[src/rtl/timeout_scheduler_pkg.sv]
// Shared widths, backoff limits and FSM encodings for the timeout scheduler.
// The backoff helper is only referenced when TIMEOUT_BACKOFF_EN is defined.
package timeout_scheduler_pkg;

    localparam int unsigned TIME_W     = 16;
    localparam int unsigned TIMER_W    = 12;
    localparam int unsigned BEXP_W     = 3;
    localparam int unsigned BEXP_MAX_I = 7;
    localparam logic [BEXP_W-1:0] BEXP_MAX = 3'd7;

    typedef enum logic {
        TOS_SCAN  = 1'b0,
        TOS_ISSUE = 1'b1
    } tos_state_e;

    // amnt << bexp, saturating to all-ones when any bit would be shifted out
    function automatic logic [TIMER_W-1:0] backoff_amnt(input logic [TIMER_W-1:0] amnt,
                                                        input logic [BEXP_W-1:0]  bexp);
        logic [TIMER_W+BEXP_MAX_I-1:0] wide;
        wide = {{BEXP_MAX_I{1'b0}}, amnt} << bexp;
        if (|wide[TIMER_W+BEXP_MAX_I-1:TIMER_W]) begin
            return '1;
        end
        return wide[TIMER_W-1:0];
    endfunction

endpackage

[src/rtl/timeout_expiry_cmp.sv]
// Wrap-aware deadline compare: expired when now is at or past deadline
// within half the time range.
module timeout_expiry_cmp
    import timeout_scheduler_pkg::*;
(
    input  logic [TIME_W-1:0] now,
    input  logic [TIME_W-1:0] deadline,
    output logic              expired
);

    logic [TIME_W-1:0] diff;

    always_comb begin
        diff    = now - deadline;
        expired = ~diff[TIME_W-1];
    end

endmodule

[src/rtl/timeout_scheduler.sv]
// Per-flow retransmission timer table with a round-robin expiry scanner and a
// single-entry valid/ready event output. Optional macro: TIMEOUT_BACKOFF_EN.
module timeout_scheduler
    import timeout_scheduler_pkg::*;
#(
    parameter int unsigned FLOW_CNT  = 16,
    parameter int unsigned FLOW_ID_W = $clog2(FLOW_CNT)
) (
    input  logic                 clk,
    input  logic                 rst_n,
    input  logic [TIME_W-1:0]    now,
    input  logic                 arm_valid,
    input  logic [FLOW_ID_W-1:0] arm_flow_id,
    input  logic [TIMER_W-1:0]   arm_amnt,
    input  logic                 disarm_valid,
    input  logic [FLOW_ID_W-1:0] disarm_flow_id,
    input  logic                 scan_en,
    output logic                 to_valid,
    input  logic                 to_ready,
    output logic [FLOW_ID_W-1:0] to_flow_id,
`ifdef TIMEOUT_BACKOFF_EN
    input  logic                 arm_clr_backoff,
    output logic [BEXP_W-1:0]    to_backoff,
`endif
    output logic [FLOW_ID_W:0]   armed_cnt
);

    tos_state_e           state_q, state_d;
    logic [FLOW_CNT-1:0]  armed_q, armed_d;
    logic [TIME_W-1:0]    deadline_q [FLOW_CNT];
    logic [TIME_W-1:0]    deadline_d;
    logic [FLOW_ID_W-1:0] ptr_q, ptr_d;
    logic [FLOW_ID_W-1:0] to_flow_id_q, to_flow_id_d;
    logic [FLOW_ID_W:0]   armed_cnt_q, armed_cnt_d;
    logic [TIMER_W-1:0]   eff_amnt;
    logic                 expired;
    logic                 arm_hit_ptr;
    logic                 disarm_hit_ptr;
`ifdef TIMEOUT_BACKOFF_EN
    logic [BEXP_W-1:0]    bexp_q [FLOW_CNT];
    logic [BEXP_W-1:0]    bexp_d [FLOW_CNT];
    logic [BEXP_W-1:0]    to_backoff_q, to_backoff_d;
`endif

    timeout_expiry_cmp u_expiry_cmp (
        .now      (now),
        .deadline (deadline_q[ptr_q]),
        .expired  (expired)
    );

    always_comb begin
        state_d        = state_q;
        armed_d        = armed_q;
        ptr_d          = ptr_q;
        to_flow_id_d   = to_flow_id_q;
        arm_hit_ptr    = arm_valid && (arm_flow_id == ptr_q);
        disarm_hit_ptr = disarm_valid && (disarm_flow_id == ptr_q);
`ifdef TIMEOUT_BACKOFF_EN
        bexp_d         = bexp_q;
        to_backoff_d   = to_backoff_q;
        eff_amnt       = backoff_amnt(arm_amnt, arm_clr_backoff ? '0 : bexp_q[arm_flow_id]);
`else
        eff_amnt       = arm_amnt;
`endif
        deadline_d     = now + TIME_W'(eff_amnt);

        case (state_q)
            TOS_SCAN: begin
                if (scan_en) begin
                    ptr_d = ptr_q + 1'b1;
                    // a same-cycle arm/disarm of the scanned flow overrides its expiry
                    if (armed_q[ptr_q] && expired && !arm_hit_ptr && !disarm_hit_ptr) begin
                        armed_d[ptr_q] = 1'b0;
                        to_flow_id_d   = ptr_q;
                        state_d        = TOS_ISSUE;
`ifdef TIMEOUT_BACKOFF_EN
                        to_backoff_d   = bexp_q[ptr_q];
                        if (bexp_q[ptr_q] != BEXP_MAX) begin
                            bexp_d[ptr_q] = bexp_q[ptr_q] + 1'b1;
                        end
`endif
                    end
                end
            end
            TOS_ISSUE: begin
                if (to_ready) begin
                    state_d = TOS_SCAN;
                end
            end
            default: state_d = TOS_SCAN;
        endcase

        if (disarm_valid) begin
            armed_d[disarm_flow_id] = 1'b0;
        end
        if (arm_valid) begin
            armed_d[arm_flow_id] = 1'b1;
`ifdef TIMEOUT_BACKOFF_EN
            if (arm_clr_backoff) begin
                bexp_d[arm_flow_id] = '0;
            end
`endif
        end

        armed_cnt_d = '0;
        for (int unsigned i = 0; i < FLOW_CNT; i++) begin
            armed_cnt_d = armed_cnt_d + (FLOW_ID_W+1)'(armed_d[i]);
        end
    end

    always_ff @(posedge clk or negedge rst_n) begin
        if (!rst_n) begin
            state_q      <= TOS_SCAN;
            armed_q      <= '0;
            ptr_q        <= '0;
            to_flow_id_q <= '0;
            armed_cnt_q  <= '0;
`ifdef TIMEOUT_BACKOFF_EN
            to_backoff_q <= '0;
            for (int unsigned i = 0; i < FLOW_CNT; i++) begin
                bexp_q[i] <= '0;
            end
`endif
        end else begin
            state_q      <= state_d;
            armed_q      <= armed_d;
            ptr_q        <= ptr_d;
            to_flow_id_q <= to_flow_id_d;
            armed_cnt_q  <= armed_cnt_d;
`ifdef TIMEOUT_BACKOFF_EN
            to_backoff_q <= to_backoff_d;
            bexp_q       <= bexp_d;
`endif
        end
    end

    // deadlines are only meaningful while armed, so they carry no reset
    always_ff @(posedge clk) begin
        if (arm_valid) begin
            deadline_q[arm_flow_id] <= deadline_d;
        end
    end

    assign to_valid   = (state_q == TOS_ISSUE);
    assign to_flow_id = to_flow_id_q;
    assign armed_cnt  = armed_cnt_q;
`ifdef TIMEOUT_BACKOFF_EN
    assign to_backoff = to_backoff_q;
`endif

endmodule
[config.mk]
export PLATFORM = asap7
export DESIGN_NAME = timeout_scheduler
export DESIGN_NICKNAME = d
export VERILOG_FILES = /design/src/rtl/timeout_scheduler_pkg.sv /design/src/rtl/timeout_expiry_cmp.sv /design/src/rtl/timeout_scheduler.sv
export SDC_FILE = /design/constraint.sdc
export NUM_CORES = 1
export LEC_CHECK = 0
export ABC_AREA = 0
export BUFFER_PORTS_ARGS = -buffer_cell BUFx2_ASAP7_75t_R
export CORE_ASPECT_RATIO = 1.75
export CORE_MARGIN = 1
export CORE_UTILIZATION = 27
export CORNER = BC
export CTS_CLUSTER_DIAMETER = 5
export DETAILED_ROUTE_END_ITERATION = 7
export GPL_TIMING_DRIVEN = 0
export SYNTH_ARGS = -nofsm -noshare
export SYNTH_HDL_FRONTEND = slang
export SYNTH_HIERARCHICAL = 1
export SYNTH_MINIMUM_KEEP_SIZE = 0
export SYNTH_SLANG_ARGS = --single-unit
export TNS_END_PERCENT = 100
[constraint.sdc]
# times in ps, capacitances in fF
create_clock -name clk -period 1050 [get_ports clk]
set_input_delay 105 -clock clk [delete_from_list [all_inputs] [get_ports clk]]
set_output_delay 105 -clock clk [all_outputs]
set_load 2 [all_outputs]
# --- After elaboration in Yosys (flattened, before gate mapping) ---
# Memory sizes are Yosys's and may differ from the RTL's.
# Cells that the tools add are included.
totals:
  reg_bits: 30
  ram_bits: 256
  wordCells: 70
  mem_count: 1
mem_list:
  columns: ["name", "words", "width", "rd", "rd_clocked_by_memory_dff", "write_ports", "line", "source"]
  rows:
  - ["deadline_q", 16, 16, 1, 0, 1, "timeout_scheduler.sv:30", "logic [TIME_W-1:0] deadline_q [FLOW_CNT];"]
classes:
  n_addsub: 18
  n_lt_le_gt_ge: 6
  eq_ne: 2
  n_mux: 19
  bitwise_logic: 7
  n_reduce_logical: 12
op_table:
  columns: ["op", "n"]
  rows:
  - ["$mux W16", 5]
  - ["$add A5 B1 Y5", 11]
  - ["$and A16 B16 Y16", 2]
  - ["$not A16 Y16", 2]
  - ["$add A16 B12 Y16", 1]
  - ["$or A16 B16 Y16", 1]
  - ["$sub A16 B16 Y16", 1]
  - ["$lt A4 B5 Y1 const B", 3]
  - ["$demux W1 S4", 3]
  - ["$ge A4 B1 Y1 const B", 3]
  - ["$mux W1", 9]
  - ["$eq A4 B4 Y1", 2]
  - ["$logic_and A1 B1 Y1", 8]
  - ["$add A4 B1 Y5", 1]
  - ["$add A3 B1 Y4", 1]
  - ["$add A4 B1 Y4 const B", 1]
  - ["$bmux W1 S4", 1]
  - ["$add A2 B1 Y3", 1]
  - ["$reduce_and A3 Y1", 1]
  - ["$add A1 B1 Y2", 1]
  - ["$logic_not A1 Y1", 2]
  - ["$not A1 Y1", 2]
  - ["$pmux W1 S2", 1]
  - ["$reduce_and A2 Y1", 1]

# --- Depth between registers and ports, before layout ---
depth:
  ltp_word: 28
  ltp_mapped: 34

# --- Modules after synthesis ---
# Netlist, hierarchy kept.
by_module_without_submodules:
  columns: ["mod", "instances", "cells_per_inst", "area_per_inst_um2", "seq_area_each_um2"]
  rows:
  - ["timeout_scheduler", 1, 1673, 212.008, 86.022]
  - ["timeout_expiry_cmp", 1, 56, 5.774, 0.000]

# --- Worst setup path after synthesis ---
# Ideal clock, no wire load.
synth_path:
  kind: "reg-to-reg"
  from: "reg ptr_q[0]"
  to: "reg armed_cnt_q[3], in the netlist armed_cnt[3]"
  setup_ps: 14.7
  t_arrival_ps: 766.8
  required_ps: 1035.3
  setup_slack_ps: 268.6
  stages_incl_launch_ff: 33
  n_path_buf: 3
  path_cell_list: "DFFASRHQNx1 INVx1 BUFx2 BUFx2 OA211x2 OA21x2 AO21x1 AO21x1 AND2x4 OA222x2 OA211x2 OR3x1 AO221x1 NAND2x1 AND5x1 AND3x4 BUFx6f AND3x1 OAI21x1 FAx1 INVx1 FAx1 INVx1 FAx1 INVx1 FAx1 NOR2x1 FAx1 OA211x2 AO21x1 OA21x2 OR3x1 INVx1"
synth_between:
  elab_cells_between_ends: 43
  classes_between: "add/sub: 16; order compare: 2; eq/ne: 2; mux: 9; bitwise: 5; reduce/logical: 8; memory: 1"
synth_rtl:
  columns: ["item", "line", "source"]
  rows:
  - ["start: declaration", "timeout_scheduler.sv:32", "logic [FLOW_ID_W-1:0] ptr_q, ptr_d;"]
  - ["start signal: assignment", "timeout_scheduler.sv:127", "ptr_q <= ptr_d;"]
  - ["$mem_v2 Z16 W16 (*)", null, null]
  - ["$sub A16 B16 Y16 (*)", "timeout_expiry_cmp.sv:14", "diff = now - deadline;"]
  - ["$not A1 Y1 (*)", "timeout_expiry_cmp.sv:15", "expired = ~diff[TIME_W-1];"]
  - ["named net expired", "timeout_scheduler.sv:36", "logic expired;"]
  - ["$logic_and A1 B1 Y1 (*) (3 in series)", "timeout_scheduler.sv:72", "if (armed_q[ptr_q] && expired && !arm_hit_ptr && !disarm_hit_ptr) begin"]
  - ["$mux W16 (*)", "timeout_scheduler.sv:72", null]
  - ["$mux W16 (*)", "timeout_scheduler.sv:69", "if (scan_en) begin"]
  - ["$mux W16 (*)", "timeout_scheduler.sv:67", "case (state_q)"]
  - ["$and A16 B16 Y16 (no line)", null, null]
  - ["$mux W16 (*)", "timeout_scheduler.sv:93", "if (disarm_valid) begin"]
  - ["$or A16 B16 Y16 (no line)", null, null]
  - ["$mux W16 (*)", "timeout_scheduler.sv:96", "if (arm_valid) begin"]
  - ["named net armed_d[7]", "timeout_scheduler.sv:29", "logic [FLOW_CNT-1:0] armed_q, armed_d;"]
  - ["$add A5 B1 Y5 (*) (9 in series)", "timeout_scheduler.sv:107", "armed_cnt_d = armed_cnt_d + (FLOW_ID_W+1)'(armed_d[i]);"]
  - ["named net armed_cnt_d[3]", "timeout_scheduler.sv:34", "logic [FLOW_ID_W:0] armed_cnt_q, armed_cnt_d;"]
  - ["end signal: assignment", "timeout_scheduler.sv:129", "armed_cnt_q <= armed_cnt_d;"]
  - ["end: declaration", "timeout_scheduler.sv:34", null]
# Mark *: on every way through the listed nets, which the timed path passes. The rest lies on a longest branch. The select of a mux whose other input is x is not followed.
# A chain may end at the register's enable or synchronous reset.

# --- Final worst setup path ---
layout_path:
  from: "reg ptr_q[0]"
  to: "reg armed_cnt_q[3], in the netlist armed_cnt[3]"
layout_between:
  elab_cells_between_ends: 43
  classes_between: "add/sub: 16; order compare: 2; eq/ne: 2; mux: 9; bitwise: 5; reduce/logical: 8; memory: 1"
layout_rtl:
  columns: ["item", "line"]
  rows:
  - ["$mem_v2 Z16 W16 (*)", null]
  - ["$sub A16 B16 Y16 (*)", "timeout_expiry_cmp.sv:14"]
  - ["$not A1 Y1 (*)", "timeout_expiry_cmp.sv:15"]
  - ["named net expired", "timeout_scheduler.sv:36"]
  - ["$logic_and A1 B1 Y1 (*) (3 in series)", "timeout_scheduler.sv:72"]
  - ["$mux W16 (*)", "timeout_scheduler.sv:72"]
  - ["$mux W16 (*)", "timeout_scheduler.sv:69"]
  - ["$mux W16 (*)", "timeout_scheduler.sv:67"]
  - ["$and A16 B16 Y16 (no line)", null]
  - ["$mux W16 (*)", "timeout_scheduler.sv:93"]
  - ["$or A16 B16 Y16 (no line)", null]
  - ["$mux W16 (*)", "timeout_scheduler.sv:96"]
  - ["named net armed_d[13]", "timeout_scheduler.sv:29"]
  - ["$add A5 B1 Y5 (*) (3 in series)", "timeout_scheduler.sv:107"]
  - ["named net armed_cnt_d[3]", "timeout_scheduler.sv:34"]
# Marked as above.

==> impl_results.md <==
- Setup WS pre-CTS: about 160 ps
- Clk root buf: BUFx8
- XOR/XNOR share of the synthesized area: about 2.4%
- CP Launch Type: flop
- CP Max Fanout: 10
- Shortest period the worst path allows: between 900 and 1000 ps
- FF-to-FF setup slack: roughly 150 ps
- Final net count: around 1900
- Initial core utilization: between 20 and 30%
- Synth area leader: DFFHQNx1
- CTS tree: built
- H-tree levels: 1
- Pleak: 149 nW
- Hold endpoint: deadline_q[6][4]
- Largest family of logic cells by synthesized area: compound AO/OA/AOI/OAI gates
- Reg2Reg Launch Point: ptr_q[0]
- Post-synth ARST share: about a tenth
- Non-Filler Instances: roughly 2100
- Clock Pin Slew Worst Setup and Hold Paths: about 12 ps
- Largest net degree at the start of global routing: 31
- Max Clk Rate: 1.11 GHz
- I/O Buffers: 50
- Hold Crit Class: flop to flop
- 1st-iter DRT viols: 420
- Synthesized area: about 220 sq um
- WHS Path Cells: 1
- WL final: just under 7 mm
- Hold-fix buffers, CTS: 0
- Final ANT Viol Nets: 0
- DR WL/cell: about 3.2 um
- CP Data Required Time: around 1100 ps
- Worst Tran Pin Value: approximately 200 ps
- Max-Cap Viols: 0
- CTS Buf Count: 28
- IO Pins: 52
- Mean Syn Cell Area: between 0.1 and 0.15 sq um
- Global route overflow: 0
- Die ar.: just over 900 sq um
- Critical Path Source: ptr_q[0]
- # clock sinks: 286
- Final GP Congestion: approximately 0.68
- DP Wirelength: about 5.3 mm
- Synthesized-area fraction occupied by adder cells: about 2.2%
- CTS resizes: 0
- Vias in the first global route: around 15000
- Critical R2R Capture: armed_cnt[3]
- Post-CTS setup buffer count: 0
- Max clock buf depth: 3
- Final Cycle Share: between 80% and 90%
- Routed vias/inst: ~7.7
- Total track usage: under 10%
- Final setup fails: 0
- First-pass GRT wire length: ~9.4 mm
- Post-Synthesis Cells: 1729
- Arr. time, crit path: between 900 and 1000 ps
- DIE WIDTH: around 23 um
- Most used DFF post-synth: DFFHQNx1
- Compound-cell area share of the yosys netlist: 26.0%
- Die height: 39.6 um
- Final core utilization: 30.7%
- Worst Skew: approximately 10 ps
- Area contributors post-synth: DFFHQNx1, NAND2x1, OA21x2
- R2r worst-path depth: 32
- Simple-gate share of the synthesized area: 21.3%
- # diodes: 0
- Top cell type's share of synthesized area: between 30% and 40%
- Peak supply drop: ~10000 uV
- Flop and latch count out of synthesis: 286
- Crit-path max cell delay: around 67 ps
- RSZ-0062 raised after global routing: false
- Endpoint type of the worst setup path: flop
- Crit Path Category: flop to flop
- Slew Viols, Final: 0
- TritonRoute pass-1 iters: 4
- P per Cell Area: between 10000 and 15000 nW/um^2
- Final setup TNS: 0 ps
- Core Area: between 700 and 800 sq um
- Ys Warns: 33
- Vias: around 16000
- Final Hold Vio Count: 0
- Number of distinct library cells after synthesis: 42
- Placed cells: about 2100
- Post-synthesis sequential area ratio: 39.5%
- Drt drc: 0
- Skew-Pair Late Insertion Delay: ~79 ps
- Worst path slowest cell: FAx1
- Worst setup margin: ~150 ps
- Relative slew slack: between 30% and 40%
- Status: complete, no violations
- Layout cell share with drive strength beyond 1: 33.4%
- Rows: between 100 and 150
- Layout area overhead: 12.6%
- Worst hold start: deadline_q[6][4]
==> state kept, by name (all words and copies together) (netlist names) <==
register	count
to_flow_id	4
armed_cnt	5
ptr_q	4
armed_q	16
deadline_q	256
to_valid	1
==> layer usage <==
layer	track usage, %	routed length, um
M7	0.326	30
M6	0	1
M5	2.85	321
M4	1.31	476
M3	21.2	3900
M2	14.8	2010
==> kinds of logic (layout without fill, tap and decap cells) <==
logic type               after synthesis  after routing
AO/OA/AOI/OAI                        539            539
XOR/XNOR                              32             32
adder cells (fa/ha/maj)               26             26
buffers and inverters                320            422
flip-flops                           286            286
other                                  1             30
AND/OR/NAND/NOR                      525            525
==> metrics by stage <==
step / hold slack, ps / area [sq um] / power (W)
2_1_floorplan: 34.0 / 219 / 0.00191
3_3_place_gp: 34.9 / 231 / 0.00210
3_5_place_dp: 35.1 / 231 / 0.00211
4_1_cts: 35.3 / 245 / 0.00263
5_1_grt: 36.8 / 245 / 0.00270
6_report: 35.7 / 245 / 0.00264
==> layout by cell type (no fill, tap or decap), drive strengths merged, types with 22 or more instances in the layout <==
master	netlist	routed
NOR2	36	36
AOI21	72	72
XNOR2	26	26
BUF	127	215
AND3	129	129
OAI21	24	24
DFFASRHQN	30	30
AO21	141	141
AND2	39	39
OA21	166	166
TIEHI	1	30
INV	193	201
OA211	124	124
OR3	35	35
DFFHQN	256	256
NAND2	252	252
OR2	22	22
==> worst max path at each step <==
stage | to | slack (ps) | cells after the start
floorplan | armed_cnt[3] | 269 | 32
global placement | armed_cnt[3] | 157 | 32
detailed placement | armed_cnt[3] | 160 | 32
CTS | armed_cnt[3] | 151 | 32
global route | armed_cnt[3] | 118 | 32
finish | armed_cnt[3] | 149 | 32
==> worst max-delay path: cells and delay by family (launching register included) <==
family | cells | cell delay (ps)
compound gates | 11 | 240
simple gates | 8 | 175
fa+ha+maj | 5 | 228
flops | 1 | 60
buf+inv | 8 | 165
==> final cells by class <==
class	instances	area (sq um)
Clock inverter	14	2.93
Fill cell	3613	554
Multi-Input combinational cell	1122	113
Tap cell	276	8.05
Clock buffer	38	11.5
Tie cell	30	1.31
Timing Repair Buffer	50	3.65
Inverter	193	8.47
Buffer	127	10.1
Sequential cell	286	86.0
==> synthesized netlist by cell type (2+ instances only) <==
cell type and count:
AO21x1 141, DFFHQNx1 256, AO22x1 4, FAx1 19
INVx1 192, AND4x1 6, AOI21x1 72, DFFASRHQNx1 30
OA21x2 166, BUFx3 14, XOR2x2 5, BUFx2 105
AND2x2 38, OR3x1 34, NOR2x1 36, BUFx4f 2
OA33x2 2, XNOR2x2 23, OR5x1 2, XNOR2x1 3
AO221x1 2, NAND2x1 252, AND3x1 128, AND5x1 2
OA211x2 124, OAI21x1 24, BUFx6f 5, MAJx2 7
OR2x2 22
==> power breakdown <==
part	internal [W]	leakage [nW]	switching, W
clock network	0.000325	13.0	0.000205
registers	0.000629	41.0	0.0000751
logic	0.000700	94.8	0.000703
total	0.00165	149	0.000983
(Power assumes the default switching activity.)
